The PDK used here is ASAP7 with modified .lib files: the timing, capacitance and power values were changed, while the .lef, .gds and wire RC files are unchanged. All results below are for the modified .lib, and differ from what the original PDK gives.

<file path="src/rtl/data_mem_master.sv">
// Load/store master for a byte-write RAM with a synchronous read port.
// It accepts one request at a time, aligns and extends load data, and flags misaligned or illegal requests.
module data_mem_master #(
  parameter  int ADDR_WIDTH = 32,
  parameter  int NB_COL     = 4,
  parameter  int COL_WIDTH  = 8,
  localparam int DW         = NB_COL * COL_WIDTH
) (
  input  logic                  clk,
  input  logic                  rst,
  input  logic                  req_valid,
  output logic                  req_ready,
  input  logic                  req_we,
  input  logic [ADDR_WIDTH-1:0] req_addr,
  input  logic [1:0]            req_size,
  input  logic                  req_unsigned,
  input  logic [DW-1:0]         req_wdata,
  output logic                  rsp_valid,
  input  logic                  rsp_ready,
  output logic [DW-1:0]         rsp_rdata,
  output logic                  rsp_err,
  output logic [NB_COL-1:0]     mem_we,
  output logic [ADDR_WIDTH-1:0] mem_addr,
  output logic [DW-1:0]         mem_di,
  input  logic [DW-1:0]         mem_dout
);

  // state  | meaning
  // IDLE   | ready for a request
  // ACCESS | address/data on the RAM port, write lanes enabled for stores
  // RDATA  | RAM read data valid, captured into rsp_rdata
  // RESP   | response presented until rsp_ready
  typedef enum logic [1:0] {IDLE, ACCESS, RDATA, RESP} state_t;

  state_t state, state_nxt;

  logic              accept;
  logic              illegal;
  logic              we_q;
  logic              uns_q;
  logic [1:0]        size_q;
  logic [1:0]        off_q;
  logic [NB_COL-1:0] mask_d;
  logic [NB_COL-1:0] mask_q;
  logic [DW-1:0]     di_d;
  logic [DW-1:0]     shifted;
  logic [DW-1:0]     load_val;

  assign accept = (state == IDLE) && req_valid;

  always_comb begin
    illegal = 1'b0;
    case (req_size)
      2'b00:   illegal = 1'b0;
      2'b01:   illegal = req_addr[0];
      2'b10:   illegal = |req_addr[1:0];
      default: illegal = 1'b1;
    endcase
  end

  always_comb begin
    mask_d = '0;
    di_d   = req_wdata;
    case (req_size)
      2'b00: begin
        mask_d = NB_COL'(1) << req_addr[1:0];
        di_d   = {NB_COL{req_wdata[COL_WIDTH-1:0]}};
      end
      2'b01: begin
        mask_d = NB_COL'(3) << req_addr[1:0];
        di_d   = {(NB_COL/2){req_wdata[2*COL_WIDTH-1:0]}};
      end
      2'b10: begin
        mask_d = '1;
        di_d   = req_wdata;
      end
      default: begin
        mask_d = '0;
        di_d   = req_wdata;
      end
    endcase
  end

  // Bring the addressed lane down to bit 0, then truncate and extend to the access size.
  always_comb begin
    shifted  = mem_dout >> (COL_WIDTH * int'(off_q));
    load_val = shifted;
    case (size_q)
      2'b00:   load_val = {{(DW-COL_WIDTH){~uns_q & shifted[COL_WIDTH-1]}},
                           shifted[COL_WIDTH-1:0]};
      2'b01:   load_val = {{(DW-2*COL_WIDTH){~uns_q & shifted[2*COL_WIDTH-1]}},
                           shifted[2*COL_WIDTH-1:0]};
      default: load_val = shifted;
    endcase
  end

  always_ff @(posedge clk or posedge rst) begin
    if (rst) state <= IDLE;
    else     state <= state_nxt;
  end

  always_comb begin
    state_nxt = state;
    case (state)
      IDLE:    if (req_valid) state_nxt = illegal ? RESP : ACCESS;
      ACCESS:  state_nxt = we_q ? RESP : RDATA;
      RDATA:   state_nxt = RESP;
      RESP:    if (rsp_ready) state_nxt = IDLE;
      default: state_nxt = IDLE;
    endcase
  end

  // Decoded from state so that an asynchronous reset drops the write enables at once.
  always_comb begin
    req_ready = 1'b0;
    rsp_valid = 1'b0;
    mem_we    = '0;
    case (state)
      IDLE:    req_ready = 1'b1;
      ACCESS:  mem_we    = we_q ? mask_q : '0;
      RESP:    rsp_valid = 1'b1;
      default: ;
    endcase
  end

  always_ff @(posedge clk or posedge rst) begin
    if (rst) begin
      we_q      <= 1'b0;
      uns_q     <= 1'b0;
      size_q    <= 2'b00;
      off_q     <= 2'b00;
      mask_q    <= '0;
      mem_addr  <= '0;
      mem_di    <= '0;
      rsp_rdata <= '0;
      rsp_err   <= 1'b0;
    end else if (accept) begin
      we_q      <= req_we;
      uns_q     <= req_unsigned;
      size_q    <= req_size;
      off_q     <= req_addr[1:0];
      mask_q    <= mask_d;
      mem_addr  <= {req_addr[ADDR_WIDTH-1:2], 2'b00};
      mem_di    <= di_d;
      rsp_rdata <= '0;
      rsp_err   <= illegal;
    end else if (state == RDATA) begin
      rsp_rdata <= load_val;
    end
  end

endmodule
</file>
<file path="config.mk">
export PLATFORM = asap7
export DESIGN_NAME = data_mem_master
export DESIGN_NICKNAME = d
export VERILOG_FILES = /design/src/rtl/data_mem_master.sv
export SDC_FILE = /design/constraint.sdc
export NUM_CORES = 1
export LEC_CHECK = 0
export ABC_AREA = 0
export ABC_CLOCK_PERIOD_IN_PS = 1610
export BUFFER_PORTS_ARGS = -buffer_cell BUFx4_ASAP7_75t_R
export CORE_MARGIN = 0.75
export CORE_UTILIZATION = 57
export CORNER = TC
export CTS_CLUSTER_SIZE = 28
export DETAILED_ROUTE_END_ITERATION = 10
export PLACE_DENSITY = 0.88
export REMOVE_ABC_BUFFERS = 1
export SKIP_CTS_REPAIR_TIMING = 1
export SLEW_MARGIN = 30
export SYNTH_ARGS = -nofsm -noshare
export SYNTH_HDL_FRONTEND = slang
export SYNTH_SLANG_ARGS = --single-unit
export TC_NLDM_LIB_FILES = /design/modified/asap7sc7p5t_AO_RVT_TT_nldm_211120.lib /design/modified/asap7sc7p5t_INVBUF_RVT_TT_nldm_220122.lib /design/modified/asap7sc7p5t_OA_RVT_TT_nldm_211120.lib /design/modified/asap7sc7p5t_SIMPLE_RVT_TT_nldm_211120.lib /design/modified/asap7sc7p5t_SEQ_RVT_TT_nldm_220123.lib
</file>
<file path="constraint.sdc">
# times in ps, capacitances in fF
create_clock -name clk -period 1610 [get_ports clk]
set_clock_uncertainty 15 [all_clocks]
set_input_delay 241.5 -clock clk [delete_from_list [all_inputs] [get_ports clk]]
set_output_delay 241.5 -clock clk [all_outputs]
set_load 10 [all_outputs]
</file>
<file path="asap7_excerpts/config.mk">
# Excerpt of asap7/config.mk
# A value set with ?= is a default, which the design's own settings replace.
export DONT_USE_CELLS          = *x1p*_ASAP7* *xp*_ASAP7*
export DONT_USE_CELLS          += SDF* ICG*
export IO_PLACER_H             ?= M4
export IO_PLACER_V             ?= M5
export MIN_ROUTING_LAYER       ?= M2
export MIN_CLK_ROUTING_LAYER   ?= M4
export MAX_ROUTING_LAYER       ?= M7
</file>
<file path="asap7_excerpts/tech.lef">
# Excerpt of asap7/lef/asap7_tech_1x_201209.lef
LAYER M2
  TYPE ROUTING ;
  DIRECTION HORIZONTAL ;
  WIDTH 0.018 ;
  PITCH 0.045 0.036 ;
END M2
LAYER M3
  TYPE ROUTING ;
  DIRECTION VERTICAL ;
  PITCH 0.036 ;
  WIDTH 0.018 ;
END M3
LAYER M4
  TYPE ROUTING ;
  DIRECTION HORIZONTAL ;
  PITCH 0.048 ;
  WIDTH 0.024 ;
END M4
LAYER M5
  TYPE ROUTING ;
  DIRECTION VERTICAL ;
  PITCH 0.048 ;
  WIDTH 0.024 ;
END M5
LAYER M6
  TYPE ROUTING ;
  DIRECTION HORIZONTAL ;
  PITCH 0.064 ;
  WIDTH 0.032 ;
END M6
LAYER M7
  TYPE ROUTING ;
  DIRECTION VERTICAL ;
  PITCH 0.064 ;
  WIDTH 0.032 ;
  TYPE ROUTING ;
  DIRECTION VERTICAL ;
END M7
# Excerpt of asap7/lef/asap7sc7p5t_28_R_1x_220121a.lef
SITE asap7sc7p5t
  CLASS CORE ;
  SIZE 0.054 BY 0.270 ;
END asap7sc7p5t
</file>
<file path="asap7_excerpts/setRC.tcl">
# Excerpt of asap7/setRC.tcl
# Resistance in kohm and capacitance in fF, per um of wire. Final timing uses extracted values instead.
set_layer_rc -layer M2 -resistance 4.62311E-02 -capacitance 1.84542E-01
set_layer_rc -layer M3 -resistance 3.63251E-02 -capacitance 1.53955E-01
set_layer_rc -layer M4 -resistance 2.03083E-02 -capacitance 1.89434E-01
set_layer_rc -layer M5 -resistance 1.93005E-02 -capacitance 1.71593E-01
set_layer_rc -layer M6 -resistance 1.18619E-02 -capacitance 1.76146E-01
set_layer_rc -layer M7 -resistance 1.25311E-02 -capacitance 1.47030E-01
set_wire_rc -signal -resistance 3.23151E-02 -capacitance 1.73323E-01
set_wire_rc -clock -resistance 5.13971E-02 -capacitance 1.44549E-01
</file>
<file path="asap7_excerpts/modified/cells.lib">
/* Modified .lib (not the original ASAP7 values) */
/* An excerpt, not the whole library; the values are the modified ones that the flow read. It holds,
   for a selection of cell families, the type with the most total area after synthesis (run 1). Some
   cells of the worst setup path after layout (run 1) are included. Delay tables are given for some
   arcs of that path, cut to the rows and columns near its slews and loads. The other tables are
   samples, cut to their first index points. All files have the units and conditions of the first.
   Everything else is left out. */
/* /design/modified/asap7sc7p5t_AO_RVT_TT_nldm_211120.lib (modified) */
library (asap7sc7p5t_AO_RVT_TT_nldm_211120) {
  delay_model : table_lookup;
  capacitive_load_unit (1,ff);
  leakage_power_unit : "1pW";
  time_unit : "1ps";
  voltage_unit : "1V";
  input_threshold_pct_fall : 50;
  input_threshold_pct_rise : 50;
  nom_voltage : 0.7;
  output_threshold_pct_fall : 50;
  output_threshold_pct_rise : 50;
  slew_lower_threshold_pct_fall : 10;
  slew_lower_threshold_pct_rise : 10;
  slew_upper_threshold_pct_fall : 90;
  slew_upper_threshold_pct_rise : 90;
  lu_table_template (delay_template_7x7_x1) {
    variable_1 : input_net_transition;
    variable_2 : total_output_net_capacitance;
  }
  cell (AO21x1_ASAP7_75t_R) {
    area : 0.08748;
    leakage_power () {
      value : 116.48;
    }
    pin (Y) {
      direction : output;
      function : "(A1 * A2) + (B)";
      timing () {
        related_pin : "A1";
        timing_sense : positive_unate;
        timing_type : combinational;
        cell_rise (delay_template_7x7_x1) {
          index_1 ("5, 10");
          index_2 ("0.72, 1.44");
          values ( \
            "19.6893, 23.5539", \
            "20.9976, 24.8603" \
          );
        }
      }
    }
    pin (A1) {
      direction : input;
      capacitance : 0.533784;
    }
    pin (A2) {
      direction : input;
      capacitance : 0.547219;
    }
    pin (B) {
      direction : input;
      capacitance : 0.547908;
    }
  }
}
/* /design/modified/asap7sc7p5t_INVBUF_RVT_TT_nldm_220122.lib (modified) */
library (asap7sc7p5t_INVBUF_RVT_TT_nldm_211120) {
  lu_table_template (delay_template_7x7_x1) {
    variable_1 : input_net_transition;
    variable_2 : total_output_net_capacitance;
  }
  power_lut_template (power_template_7x7_x1) {
    variable_1 : input_transition_time;
    variable_2 : total_output_net_capacitance;
  }
  cell (BUFx2_ASAP7_75t_R) {
    area : 0.0729;
    leakage_power () {
      value : 121.419;
    }
    pin (Y) {
      direction : output;
      function : "A";
    }
    pin (A) {
      direction : input;
      capacitance : 0.721277;
    }
  }
  cell (BUFx4_ASAP7_75t_R) {
    area : 0.10206;
    pin (Y) {
      direction : output;
      function : "A";
      timing () {
        related_pin : "A";
        timing_sense : positive_unate;
        timing_type : combinational;
        cell_rise (delay_template_7x7_x1) {
          index_1 ("10, 20, 40");
          index_2 ("5.76, 11.52");
          values ( \
            "35.5759, 43.3601", \
            "39.6703, 47.5513", \
            "47.6975, 55.6143" \
          );
        }
      }
    }
    pin (A) {
      direction : input;
      capacitance : 0.727314;
    }
  }
  cell (INVx1_ASAP7_75t_R) {
    area : 0.04374;
    leakage_power () {
      value : 33.2532;
    }
    pin (Y) {
      direction : output;
      function : "!A";
      timing () {
        related_pin : "A";
        timing_sense : negative_unate;
        timing_type : combinational;
        cell_fall (delay_template_7x7_x1) {
          index_1 ("20, 40, 80");
          index_2 ("5.76, 11.52");
          values ( \
            "42.9303, 71.9185", \
            "54.3259, 83.1653", \
            "73.0709, 105.456" \
          );
        }
      }
      internal_power () {
        related_pin : "A";
        rise_power (power_template_7x7_x1) {
          index_1 ("5, 10, 20");
          index_2 ("0.72, 1.44");
          values ( \
            "0.109418, 0.112281", \
            "0.104613, 0.107314", \
            "0.102928, 0.104636" \
          );
        }
      }
    }
    pin (A) {
      direction : input;
      capacitance : 0.657124;
    }
  }
}
/* /design/modified/asap7sc7p5t_OA_RVT_TT_nldm_211120.lib (modified) */
library (asap7sc7p5t_OA_RVT_TT_nldm_211120) {
  lu_table_template (delay_template_7x7_x1) {
    variable_1 : input_net_transition;
    variable_2 : total_output_net_capacitance;
  }
  power_lut_template (power_template_7x7_x1) {
    variable_1 : input_transition_time;
    variable_2 : total_output_net_capacitance;
  }
  cell (OA21x2_ASAP7_75t_R) {
    area : 0.10206;
    leakage_power () {
      value : 184.935;
    }
    pin (Y) {
      direction : output;
      function : "(A1 * B) + (A2 * B)";
      timing () {
        related_pin : "A1";
        timing_sense : positive_unate;
        timing_type : combinational;
        cell_rise (delay_template_7x7_x1) {
          index_1 ("5, 10, 20");
          index_2 ("1.44, 2.88, 5.76");
          values ( \
            "21.8763, 25.7012, 32.3399", \
            "23.4537, 27.276, 33.9065", \
            "26.8869, 30.6512, 37.2934" \
          );
        }
      }
      internal_power () {
        related_pin : "B";
        when : "(!A1 * A2)";
        rise_power (power_template_7x7_x1) {
          index_1 ("5, 10, 20");
          index_2 ("1.44, 2.88, 5.76");
          values ( \
            "0.125291, 0.131346, 0.137489", \
            "0.12262, 0.128492, 0.134792", \
            "0.119602, 0.12232, 0.129163" \
          );
        }
      }
    }
    pin (A1) {
      direction : input;
      capacitance : 0.549137;
    }
    pin (A2) {
      direction : input;
      capacitance : 0.579042;
    }
    pin (B) {
      direction : input;
      capacitance : 0.566927;
    }
  }
}
/* /design/modified/asap7sc7p5t_SIMPLE_RVT_TT_nldm_211120.lib (modified) */
library (asap7sc7p5t_SIMPLE_RVT_TT_nldm_211120) {
  lu_table_template (delay_template_7x7_x1) {
    variable_1 : input_net_transition;
    variable_2 : total_output_net_capacitance;
  }
  cell (AND2x2_ASAP7_75t_R) {
    area : 0.08748;
    leakage_power () {
      value : 173.752;
    }
    pin (Y) {
      direction : output;
      function : "(A * B)";
      timing () {
        related_pin : "A";
        timing_sense : positive_unate;
        timing_type : combinational;
        cell_rise (delay_template_7x7_x1) {
          index_1 ("5, 10");
          index_2 ("1.44, 2.88");
          values ( \
            "24.1346, 28.585", \
            "25.639, 30.076" \
          );
        }
      }
    }
    pin (A) {
      direction : input;
      capacitance : 0.642824;
    }
    pin (B) {
      direction : input;
      capacitance : 0.700008;
    }
  }
  cell (NAND2x1_ASAP7_75t_R) {
    area : 0.08748;
    leakage_power () {
      value : 100.359;
    }
    pin (Y) {
      direction : output;
      function : "(!A) + (!B)";
      timing () {
        related_pin : "A";
        timing_sense : negative_unate;
        timing_type : combinational;
        cell_rise (delay_template_7x7_x1) {
          index_1 ("5, 10, 20");
          index_2 ("0.72, 1.44, 2.88");
          values ( \
            "17.4335, 22.4134, 32.1263", \
            "20.3154, 25.4587, 35.1392", \
            "26.4612, 31.5076, 41.308" \
          );
        }
      }
    }
    pin (A) {
      direction : input;
      capacitance : 1.109;
    }
    pin (B) {
      direction : input;
      capacitance : 1.10917;
    }
  }
  cell (NOR2x1_ASAP7_75t_R) {
    area : 0.08748;
    leakage_power () {
      value : 57.444;
    }
    pin (Y) {
      direction : output;
      function : "(!A * !B)";
      timing () {
        related_pin : "B";
        timing_sense : negative_unate;
        timing_type : combinational;
        cell_rise (delay_template_7x7_x1) {
          index_1 ("40, 80, 160");
          index_2 ("0.72, 1.44");
          values ( \
            "21.3188, 27.7629", \
            "27.0644, 35.8469", \
            "34.362, 46.0788" \
          );
        }
      }
    }
    pin (A) {
      direction : input;
      capacitance : 1.3218;
    }
    pin (B) {
      direction : input;
      capacitance : 1.34268;
    }
  }
  cell (OR2x2_ASAP7_75t_R) {
    area : 0.08748;
    leakage_power () {
      value : 103.628;
    }
    pin (Y) {
      direction : output;
      function : "(A) + (B)";
    }
    pin (A) {
      direction : input;
      capacitance : 0.496583;
    }
    pin (B) {
      direction : input;
      capacitance : 0.510349;
    }
  }
  cell (OR3x1_ASAP7_75t_R) {
    area : 0.08748;
    pin (Y) {
      direction : output;
      function : "(A) + (B) + (C)";
      timing () {
        related_pin : "B";
        timing_sense : positive_unate;
        timing_type : combinational;
        cell_fall (delay_template_7x7_x1) {
          index_1 ("80, 160, 320");
          index_2 ("5.76, 11.52, 23.04");
          values ( \
            "93.6231, 122.474, 178.326", \
            "109.65, 138.715, 195.259", \
            "134.687, 164.01, 220.255" \
          );
        }
      }
    }
    pin (A) {
      direction : input;
      capacitance : 0.579679;
    }
    pin (B) {
      direction : input;
      capacitance : 0.542001;
    }
    pin (C) {
      direction : input;
      capacitance : 0.542281;
    }
  }
  cell (TIEHIx1_ASAP7_75t_R) {
    area : 0.04374;
    leakage_power () {
      value : 1.12235;
    }
    pin (H) {
      direction : output;
      function : "1";
    }
  }
}
/* /design/modified/asap7sc7p5t_SEQ_RVT_TT_nldm_220123.lib (modified) */
library (asap7sc7p5t_SEQ_RVT_TT_nldm_220123) {
  lu_table_template (delay_template_7x7) {
    variable_1 : input_net_transition;
    variable_2 : total_output_net_capacitance;
  }
  power_lut_template (passive_power_template_7x1) {
    variable_1 : input_transition_time;
  }
  cell (DFFASRHQNx1_ASAP7_75t_R) {
    area : 0.37908;
    leakage_power () {
      value : 239.501;
    }
    pin (QN) {
      direction : output;
      function : "IQN";
      timing () {
        related_pin : "CLK";
        timing_sense : non_unate;
        timing_type : rising_edge;
        cell_rise (delay_template_7x7) {
          index_1 ("40, 80");
          index_2 ("2.88, 5.76, 11.52");
          values ( \
            "88.5316, 105.037, 133.438", \
            "97.7775, 114.283, 142.705" \
          );
        }
      }
    }
    pin (CLK) {
      direction : input;
      capacitance : 0.648059;
      internal_power () {
        when : "(!D * !RESETN * !SETN * !QN)";
        rise_power (passive_power_template_7x1) {
          index_1 ("5, 10, 20");
          values ( \
            "0.176229, 0.174311, 0.17109" \
          );
        }
      }
    }
    pin (D) {
      direction : input;
      capacitance : 0.786351;
    }
    pin (RESETN) {
      direction : input;
      capacitance : 1.03571;
    }
    pin (SETN) {
      direction : input;
      capacitance : 1.51123;
    }
    ff (IQN,IQNN) {
      clear : "!SETN";
      clocked_on : "CLK";
      next_state : "!D";
      preset : "!RESETN";
    }
  }
}
</file>
Results with the modified .lib:
-- Word level (Yosys, flattened, before mapping)
Cells that the tools add are included.
- $add $sub $neg: 0
- multiply operators: 0
- divide/modulo/power cells: 0
- magnitude comparators: 0
- equality and inequality tests: 8
- shift-type cells: 3
- muxes and demuxes: 15
- bitwise logic cells: 3
- reductions and logical operators: 7
- operators with widths (operator ; number):
    $pmux W32 S2 ; 2
    $mux W32 ; 2
    $shr A32 B5 Y32 ; 1
    $pmux W4 S3 ; 1
    $mux W4 ; 2
    $pmux W2 S4 ; 1
    $eq A2 B1 Y1 const B ; 3
    $eq A2 B2 Y1 const B ; 3
    $logic_not A2 Y1 ; 3
    $mux W2 ; 3
    $ne A2 B2 Y1 const B ; 2
    $shl A1 B2 Y4 const A ; 1
    $shl A2 B2 Y4 const A ; 1
    $mux W1 ; 3
    $pmux W1 S3 ; 1
    $and A1 B1 Y1 ; 2
    $reduce_and A2 Y1 ; 1
    $reduce_bool A2 Y1 ; 1
    $reduce_or A2 Y1 ; 1
    $logic_and A1 B1 Y1 ; 1
    $not A1 Y1 ; 1
- bits in registers: 107
- bits in latches: 0
- bits in writable memories: 0
- memory bits (read-only): 0
- logic and storage cells: 46
- memories kept: 0

-- Logic depth before layout (Yosys ltp)
Gate-level depths: netlist (run 1).
- word-level depth: 5
- depth in mapped cells: 8

-- Worst setup path after synthesis (run 1)
No wires, ideal clock.
- kind: register to output
- start: register state[1]
- end: output mem_we[0]
- arrival time: 294.2 ps
- required time: 1353.5 ps
- setup slack: 1059.3 ps
- cell stages (with the launch flop): 5
- cells stage by stage: DFFASRHQNx1 -> INVx1 -> OR3x1 -> BUFx2 -> NOR2x1
- longest elaborated chain between the ends: 2
- ends and longest elaborated chain (what ; line ; source):
    from (decl) ; 35 ; state_t state, state_nxt;
    from (signal assigned) ; 99 ; else state <= state_nxt;
    $eq A2 B1 Y1 ; 118 ; case (state)
    $mux W4 ; 118 ;
    to (decl) ; 22 ; output logic [NB_COL-1:0] mem_we,
Every way passes these cells.

-- Worst setup path after layout (run 1)
- start: register state[1]
- end: output mem_we[1]
The elaborated chain is that of the path after synthesis.

-- Use of the excerpt's cells after synthesis (run 1)
- instances and area (library cell ; number ; total area (sq um)):
    DFFASRHQNx1 ; 107 ; 40.562
    OA21x2 ; 56 ; 5.715
    INVx1 ; 123 ; 5.380
    AO21x1 ; 43 ; 3.762
    OR2x2 ; 41 ; 3.587
    BUFx2 ; 42 ; 3.062
    NAND2x1 ; 33 ; 2.887
    AND2x2 ; 26 ; 2.274
    OR3x1 ; 22 ; 1.925
    NOR2x1 ; 16 ; 1.400
    TIEHIx1 ; 1 ; 0.044
    types not in the excerpt (19) ; 106 ; 13.209
    total ; 616 ; 83.806

-- Slew, load and delay along the final worst setup path (run 1)
Extracted parasitics: loads include the wires, and delays are computed at the effective capacitance, not at the whole load.
- kind: register to output
- clock arrival at the launching flip-flop: 90.0 ps
- arcs (library cell ; pins ; edges ; wire delay to the input (ps) ; slew at the input (ps) ; output load (fF) ; arc delay (ps)):
    DFFASRHQNx1 ; CLK to QN ; rise to rise ; 0.0 ; 43.9 ; 5.39 ; 103.5
    INVx1 ; A to Y ; rise to fall ; 0.3 ; 72.6 ; 11.27 ; 99.1
    OR3x1 ; B to Y ; fall to fall ; 0.6 ; 139.6 ; 6.57 ; 109.2
    NOR2x1 ; B to Y ; fall to rise ; 0.9 ; 81.3 ; 0.95 ; 30.0
    BUFx4 ; A to Y ; rise to rise ; 0.1 ; 37.3 ; 10.11 ; 52.2
- arrival time: 486.6 ps
- required time: 1353.5 ps
- setup slack: 866.9 ps

Results with the modified .lib:
==> impl_metrics.yaml, run 1 <==
global_routing:
  grt_start_max_net_pins: 108
  grt_pass1_wl_mm: 3.05
  grt-ovfl-total: 0
  grt_usage: 0.129
  grt_pass1_vias: 6434
cells_and_area:
  n_antenna_cell: 0
  drive_gt1_frac: 0.441
  area_growth_pct: 34.0
  fin_nets: 1005
  stdcell_area_um2: 112
routing:
  m3_length_um: 932
  routed_wl_mm: 1.94
  final_antenna_net_count: 0
  dr.pass1.iters: 4
  wl_per_cell_um: 1.95
  vias_per_cell: 6.76
  drt_iter0_markers: 144
  vias: 6716
  wl_m4_um: 289
  route.layer.m2.wl_um: 624
  drc: 0
worst_setup_path:
  critPathMaxFanout: 13
  crit_type: "register to primary output"
  critPathArrivalTime_ps: 487
  start_kind: "register"
  worstSetupEndpointType: "primary output"
  worstPathRequired_ps: 1354
timing:
  min_period_ps: 743
  maxSlewViolCount: 0
  fin_setup_tns_ps: 0
  timing.slew.headroom: 0.337
  tightest_slew_ps: 212
  hold_viol_final: 0
  min_period_over_period: 0.462
  finalSetupViolCount: 0
  rsz0062_at_grt: "false"
  clock.fmax_ghz: 1.35
synthesis:
  ys_types: 30
  synth-main-ff-cell: "DFFASRHQNx1"
  ys_ff_latch: 107
  synth_fa_ha_area_frac: 0
  synth_top_cell_by_area: "DFFASRHQNx1"
  synth_comb_area_leader: "compound AO/OA/AOI/OAI gates"
  synthXorXnorAreaFrac: 0
  ys_warn_count: 1
  synth.area.top_cells: "DFFASRHQNx1 (48%), OA21x2 (6.8%), INVx1 (6.4%)"
  syn_inst: 616
  synthArstFlopShare: 1.00
  yosysSeqAreaShare: 0.484
  synth_top_area_share: 0.484
  syn_area_per_cell_um2: 0.136
  synth_area_um2: 83.8
  synth_compound_area_frac: 0.253
  synthSimpleGateAreaFrac: 0.154
clock_tree:
  path_clk_slew_ps: 44
  tritoncts: "done"
  htreeDepth: 3
  cts_inserted_buffers: 9
  root_buffer: "BUFx4"
  clockBufferDepth: 2
  cts_sinks: 107
  clk_latency_ps: 90
power_and_ir_drop:
  peakVddDrop_uv: 1120
  clock_power_share: 0.090
  power.internal_mw: 0.190
  leakage_nw: 75.7
  power.density_mw_per_mm2: 4240
  p_seq_frac: 0.226
  combinationalPowerShare: 0.683
  swShare: 0.602
  p_sw_mw: 0.287
floorplanning:
  dieWidth_um: 13.6
  die_area_um2: 186
  std_cell_rows: 44
  ios: 207
  floorplan.initialDensity: 0.583
  core_area_um2: 144
  die_h_um: 13.6
worst_hold_path:
  hold_path_class: "register to register"
flow_run:
  maxCapViolCount: 0
placement:
  gp_congestion: 0.571
  port_buffers: 204
  place_area_um2: 109
  hpwl_mm: 1.44
run_status:
  status: "finished, final reports clean"
## cell usage after synthesis (2+ instances only)
library cell    n
INVx1         123
DFFASRHQNx1   107
OA21x2         56
AO21x1         43
BUFx2          42
OR2x2          41
NAND2x1        33
AOI21x1        27
AND2x2         26
OR3x1          22
OA211x2        18
NOR2x1         16
AO221x2        10
AO222x2         8
AO21x2          7
AO32x1          7
AO221x1         6
BUFx3           4
OAI21x1         4
AND3x1          3
OAI22x1         3
AND4x1          2
## stage by stage
step / std cells / utilization / power [mW] / hold slack (ps) / setup WS (ps)
finish: 993 / 0.781 / 0.476 / 51.1 / 867
global route: 993 / 0.781 / 0.491 / 53.1 / 847
CTS: 989 / 0.772 / 0.476 / 50.8 / 866
detailed placement: 974 / 0.758 / 0.433 / 52.8 / 963
global placement: 972 / 0.757 / 0.428 / 52.6 / 913
floorplan: 675 / - / 0.370 / 49.6 / 720
## worst max-delay path, stage by stage, from the launching register on
cell         delay (ps)
DFFASRHQNx1         103
INVx1                99
OR3x1               109
NOR2x1               30
BUFx4                52
## layout make-up
cell class,instances,area (um^2)
clock buffers,10,1.36
clock inverters,5,0.598
fillers,687,31.4
inverters,123,5.41
multi-input cells,336,34.1
flip-flops and latches,107,40.6
well taps,88,2.57
tie cells,109,4.77
repair buffers,215,22.9
## state kept, by name (all words and copies together), names as in the netlist
register	cells
mask_q	4
mem_addr	30
mem_di	32
off_q	2
rsp_err	1
rsp_rdata	32
size_q	2
state	2
uns_q	1
we_q	1
## power groups by stage
stage / Combinational, mW / Sequential [mW] / Clock (mW)
final: 0.325 / 0.108 / 0.0431
after global routing: 0.336 / 0.110 / 0.0453
after CTS: 0.324 / 0.108 / 0.0434
after detailed placement: 0.324 / 0.109 / 0
after floorplan: 0.255 / 0.115 / 0
after global placement: 0.320 / 0.109 / 0
## placed cells by master (no fill, tap or decap)
master        instances
BUFx4               213
INVx1               122
DFFASRHQNx1         107
TIEHIx1             107
OA21x2               56
AO21x1               43
OR2x2                41
NAND2x1              33
AOI21x1              27
AND2x2               26
OR3x1                22
OA211x2              18
NOR2x1               16
AO221x2              10
AO222x2               8
AO32x1                7
AO21x2                7
AO221x1               6
BUFx3                 5
OAI21x1               4
OAI22x1               3
AND3x1                3
INVx2                 3
BUFx24                3
AND4x1                2
INVx3                 2
TIELOx1               2
OR5x1                 1
AND4x2                1
AND2x4                1
AOI22x1               1
CKINVDCx6p67          1
BUFx6f                1
BUFx10                1
BUFx8                 1
BUFx12f               1
## metal layers
metal / part of all wire / global-route usage / up-vias
M4: 0.15 / 0.0562 / 105
M6: 0 / 0 / 0
M5: 0.047 / 0.0464 / 0
M1: - / - / 2454
M7: 0 / 0 / -
M3: 0.48 / 0.250 / 562
M2: 0.32 / 0.287 / 3595
## final timing paths
| check | from | slack, ps | end | cells past startpoint |
|---|---|---|---|---|
| max in group asynchronous | rst | 1291 | rsp_rdata[9] | 4 |
| min reg2reg | rsp_rdata[7] | 51 | rsp_rdata[7] | 1 |
| max reg2reg | off_q[1] | 1069 | rsp_rdata[10] | 6 |
| min in group asynchronous | rst | 176 | mem_addr[7] | 3 |
| max | state[1] | 867 | mem_we[1] | 4 |
| min | rsp_rdata[7] | 51 | rsp_rdata[7] | 1 |
## cells by family (layout without fill, tap and decap cells)
logic type,after synthesis,in the layout
AOI/OAI and AO/OA,190,190
DFF,107,107
other,2,109
buffers and inverters,171,353
and+or+nand+nor,146,146
No activity file was read; power rests on OpenSTA's default activity.
==> inputs of run 2 (changes only) <==
Settings changed: ABC_CLOCK_PERIOD_IN_PS 1610 to 760, CORE_UTILIZATION 57 to 53, PLACE_DENSITY 0.88 to 0.83.
Clock period 1610 ps to 760 ps, I/O delays scaled along.
Results with the modified .lib:
==> run 2 against run 1 <==
Clock power increased by 130%. Core utilization decreased by 6.2 points. Die area increased by 6.7%. Non-clock buffer count decreased by 3. Combinational power increased by 110%. Design area decreased by 0.27%. Critical endpoint is now mem_we[0]. Largest cell class unchanged.
==> impl_metrics.yaml, run 2 (synthesis results as in run 1) <==
power_and_ir_drop:
  power.internal_mw: 0.402
  combinationalPowerShare: 0.674
  leakage_nw: 73.8
  power.density_mw_per_mm2: 9040
  peakVddDrop_uv: 2480
  p_sw_mw: 0.610
  swShare: 0.603
  p_seq_frac: 0.226
  clock_power_share: 0.099
routing:
  vias: 6633
  vias_per_cell: 6.67
  drc: 0
  dr.pass1.iters: 4
  drt_iter0_markers: 177
  final_antenna_net_count: 0
  wl_per_cell_um: 1.93
  routed_wl_mm: 1.92
worst_setup_path:
  worstPathRequired_ps: 631
  start_kind: "register"
  worstSetupEndpointType: "primary output"
  critPathMaxFanout: 13
  r2r_cells: 4
  crit_type: "register to primary output"
  critPathArrivalTime_ps: 482
run_status:
  status: "finished, final reports clean"
global_routing:
  grt_pass1_wl_mm: 3.06
  grt_start_max_net_pins: 72
  grt_pass1_vias: 6388
  grt_usage: 0.122
  grt-ovfl-total: 0
cells_and_area:
  mostFrequentLayoutCell: "BUFx4"
  drive_gt1_frac: 0.440
  postLayoutCoreUtil: 0.720
  stdcell_area_um2: 112
  n_antenna_cell: 0
  mostFrequentLayoutCells: "BUFx4 (213), INVx1 (122), DFFASRHQNx1 (107), TIEHIx1 (107), OA21x2 (56)"
  fin_nets: 1002
  area_growth_pct: 33.6
  multi_input_area_um2: 34.1
  n_fill_cell: 793
  seq_area_um2: 40.6
  reg_top3: "mem_di (32), rsp_rdata (32), mem_addr (30)"
timing:
  timing.slew.headroom: 0.336
  min_period_over_period: 0.804
  finalSetupViolCount: 0
  tightest_slew_ps: 212
  hold_viol_final: 0
  fin_ws_ps: 149
  min_period_ps: 611
  maxSlewViolCount: 0
  holdWs_ps: 17.8
  clock.fmax_ghz: 1.64
  rsz0062_at_grt: "false"
clock_tree:
  clockBufferDepth: 2
  path_clk_slew_ps: 46
  tritoncts: "done"
  cts_inserted_buffers: 9
  cts_sinks: 107
  root_buffer: "BUFx4"
  htreeDepth: 3
  clk_latency_ps: 92
worst_hold_path:
  hold_path_class: "input pin to register"
  holdPathStages: 2
floorplanning:
  std_cell_rows: 46
  floorplan.initialDensity: 0.539
  ios: 207
  dieWidth_um: 14.1
  die_h_um: 14.1
  die_area_um2: 198
  core_area_um2: 156
placement:
  place_ws_ps: 248
  place_area_um2: 109
  gp_congestion: 0.607
  port_buffers: 204
  hpwl_mm: 1.47
flow_run:
  maxCapViolCount: 0
[run 2: cell count changes in the layout (fill, tap and decap cells not counted)]
cell | previous run | this run
INVx4 | 0 | 2
BUFx8 | 1 | 0
BUFx10 | 1 | 2
CKINVDCx5p33 | 0 | 2
BUFx24 | 3 | 1
CKINVDCx6p67 | 1 | 0
BUFx12f | 1 | 0
CKINVDCx9p33 | 0 | 1
INVx3 | 2 | 1
INVx2 | 3 | 1
[run 2: area by class of cell]
cell class,count,area share
sequential,107,0.362
clock inverter,6,0.0115
inverter,123,0.0483
tie,109,0.0426
clock buffer,10,0.0121
multi-input combinational,336,0.305
tap,92,0.0240
timing repair buffer,212,0.195
[run 2: power groups by stage]
stage | sequential, mW | combinational, mW | clock (mW)
6_report | 0.229 | 0.683 | 0.100
3_5_place_dp | 0.233 | 0.682 | 0
5_1_grt | 0.233 | 0.706 | 0.106
4_1_cts | 0.229 | 0.684 | 0.101
3_3_place_gp | 0.233 | 0.675 | 0
2_1_floorplan | 0.243 | 0.540 | 0
[run 2: per-layer routing]
metal / vias up / wire length, um / part of all wire / track usage
M1: 2449 / - / - / -
M2: 3515 / 638 / 0.33 / 0.266
M3: 567 / 908 / 0.47 / 0.238
M4: 102 / 272 / 0.14 / 0.0478
M5: 0 / 101 / 0.053 / 0.0493
M6: 0 / 0 / 0 / 0
M7: - / 0 / 0 / 0
[run 2: path summary, 6_finish.rpt]
kind	to	startpoint	slack (ps)
max	mem_we[0]	state[1]	149
min	state[1]	rsp_ready	18
max reg2reg	mem_addr[5]	state[0]	232
min reg2reg	rsp_rdata[15]	rsp_rdata[15]	50
max in group asynchronous	mem_di[1]	rst	464
min in group asynchronous	rsp_rdata[0]	rst	43
[run 2: stage by stage]
| step | total power, mW | cells | TNS, ps |
|---|---|---|---|
| floorplan | 0.783 | 675 | -290 |
| global placement | 0.908 | 977 | 0 |
| detailed placement | 0.915 | 977 | 0 |
| CTS | 1.01 | 993 | 0 |
| global route | 1.05 | 995 | 0 |
| finish | 1.01 | 995 | 0 |
[run 2: worst max-delay path, cell delays in order, from the launching register on]
cell and delay, ps:
DFFASRHQNx1 103, INVx1 90, OR3x1 110, NOR2x1 32
BUFx4 53
==> inputs of run 3 (changes only) <==
Settings changed: ABC_AREA 0 to 1, ABC_CLOCK_PERIOD_IN_PS 760 to 505, CORE_UTILIZATION 53 to 48, PLACE_DENSITY 0.83 to 0.79.
Clock period 760 ps to 505 ps, I/O delays scaled along.
Results with the modified .lib:
==> run 3 against run 2 <==
Synthesized cell count is 4.9% higher. Clock power increased by 59%. Global-route usage fell by 0.81 points. Cell count increased by 8.5%. Largest cell class unchanged. Highest routed layer is now M6.
==> impl_metrics.yaml, run 3 <==
routing:
  final_antenna_net_count: 0
  wl_m4_um: 313
  drc: 0
  routed_wl_mm: 2.11
  wl_per_cell_um: 1.95
  vias_per_cell: 6.59
  vias: 7112
  m3_length_um: 993
  dr.pass1.iters: 4
  route.layer.m2.wl_um: 719
  drt_iter0_markers: 227
worst_setup_path:
  critPathMaxFanout: 5
  worstSetupEndpointType: "primary output"
  start_kind: "register"
  crit_type: "register to primary output"
  worstPathRequired_ps: 414
  regToRegSetupSlack_ps: 51
  critPathArrivalTime_ps: 376
cells_and_area:
  n_antenna_cell: 0
  multi_input_area_um2: 36.7
  postLayoutCoreUtil: 0.671
  fin_nets: 1081
  n_fill_cell: 926
  area_growth_pct: 36.9
  mostFrequentLayoutCells: "BUFx4 (213), INVx1 (126), DFFASRHQNx1 (107), TIEHIx1 (107), AO21x1 (66)"
  layout.cells.non_filler: 1080
  seq_area_um2: 40.6
  reg_top3: "mem_di (32), rsp_rdata (32), mem_addr (30)"
  drive_gt1_frac: 0.345
  mostFrequentLayoutCell: "BUFx4"
  stdcell_area_um2: 119
synthesis:
  syn_inst: 646
  synth.most_common_cell: "INVx1"
  synth_top_area_share: 0.467
  synth.area.top_cells: "DFFASRHQNx1 (47%), AO21x1 (6.8%), INVx1 (6.4%)"
  ys_types: 30
  synthArstFlopShare: 1.00
  synth_top_cell_by_area: "DFFASRHQNx1"
  ys_warn_count: 1
  synth-main-ff-cell: "DFFASRHQNx1"
  ys_top_cells_by_count: "INVx1 (127), DFFASRHQNx1 (107), AO21x1 (67), AND3x1 (54), NAND2x1 (40)"
  synth_area_um2: 86.8
  ys_ff_latch: 107
  syn_area_per_cell_um2: 0.134
  yosysSeqAreaShare: 0.467
power_and_ir_drop:
  power.density_mw_per_mm2: 12500
  p_sw_mw: 0.953
  power_mw: 1.49
  combinationalPowerShare: 0.681
  clock_power_share: 0.107
  leakage_nw: 78.5
  peakVddDrop_uv: 4440
  swShare: 0.642
  power.internal_mw: 0.532
  p_seq_frac: 0.212
timing:
  maxSlewViolCount: 0
  tightest_slew_ps: 182
  fin_setup_tns_ps: 0
  holdWs_ps: 5.39
  finalSetupViolCount: 0
  hold_viol_final: 0
  clock.fmax_ghz: 2.14
  min_period_over_period: 0.924
  fin_ws_ps: 38.3
  timing.slew.headroom: 0.432
  min_period_ps: 467
  rsz0062_at_grt: "false"
placement:
  port_buffers: 204
  gp_congestion: 0.596
  hpwl_mm: 1.54
  place_ws_ps: 68.0
  dp_cells: 1026
  place_area_um2: 113
global_routing:
  grt_pass1_wl_mm: 3.24
  grt_start_max_net_pins: 72
  grt_usage: 0.114
  grt-ovfl-total: 0
  grt_pass1_vias: 6464
floorplanning:
  die_area_um2: 223
  floorplan.initialDensity: 0.490
  die_h_um: 14.9
  core_area_um2: 177
  dieWidth_um: 14.9
  ios: 207
  std_cell_rows: 49
clock_tree:
  cts_sinks: 107
  root_buffer: "BUFx4"
  cts_inserted_buffers: 9
  htreeDepth: 3
  tritoncts: "done"
  clockBufferDepth: 2
  path_clk_slew_ps: 53
  clk_latency_ps: 94
flow_run:
  maxCapViolCount: 0
run_status:
  status: "finished, final reports clean"
worst_hold_path:
  hold_path_class: "input pin to register"
[run 3: cell count changes in the layout (fill, tap and decap cells not counted), moves of 11 or more]
| cell | change |
|---|---|
| AND3x1 | +51 |
| AO21x1 | +23 |
| AO22x1 | +15 |
| AOI22x1 | +17 |
| BUFx2 | +38 |
| NOR2x1 | +14 |
| OA211x2 | -11 |
| OA21x2 | -42 |
| OAI21x1 | +34 |
| OR2x2 | -37 |
| OR3x1 | -20 |
[run 3: layer usage]
layer / vias up / GRT usage / part of all wire
M7: - / 0 / 0
M1: 2638 / - / -
M6: 0 / 0 / 0.00047
M4: 103 / 0.0610 / 0.15
M2: 3796 / 0.247 / 0.34
M3: 573 / 0.214 / 0.47
M5: 2 / 0.0395 / 0.037
[run 3: worst max-delay path: stages, from the launching register on]
cell and delay [ps]:
DFFASRHQNx1 106, INVx2 37, AND3x1 56, AND2x2 37
BUFx4 42
[run 3: cells by family after synthesis]
kind of cell    count (synthesis)  share of synthesized area
compound gates                200                      0.258
buf+inv                       175                      0.109
simple gates                  162                      0.165
flops                         107                      0.467
other cells                     2                    0.00101
[run 3: power by group through the flow]
| stage | logic [mW] | clock network (mW) | registers (mW) |
|---|---|---|---|
| 2_1_floorplan | 0.791 | 0 | 0.341 |
| 3_3_place_gp | 1.00 | 0 | 0.318 |
| 3_5_place_dp | 1.01 | 0 | 0.320 |
| 4_1_cts | 1.01 | 0.160 | 0.314 |
| 5_1_grt | 1.05 | 0.168 | 0.321 |
| 6_report | 1.01 | 0.159 | 0.314 |
[run 3: worst paths after layout]
| path | start | end | cells past startpoint |
|---|---|---|---|
| min | req_wdata[14] | mem_di[14] | 3 |
| min in group asynchronous | rst | rsp_rdata[0] | 2 |
| min reg2reg | mask_q[3] | mask_q[3] | 1 |
| max in group asynchronous | rst | mem_di[26] | 3 |
| max | state[0] | mem_we[1] | 4 |
| max reg2reg | off_q[1] | rsp_rdata[16] | 6 |
[run 3: area by class of cell]
class | count | share of cell area
Sequential cell | 107 | 0.341
Multi-Input combinational cell | 362 | 0.308
Timing Repair Buffer | 256 | 0.210
Inverter | 132 | 0.0501
Tie cell | 109 | 0.0401
Tap cell | 98 | 0.0240
Clock inverter | 7 | 0.0179
Clock buffer | 9 | 0.00773
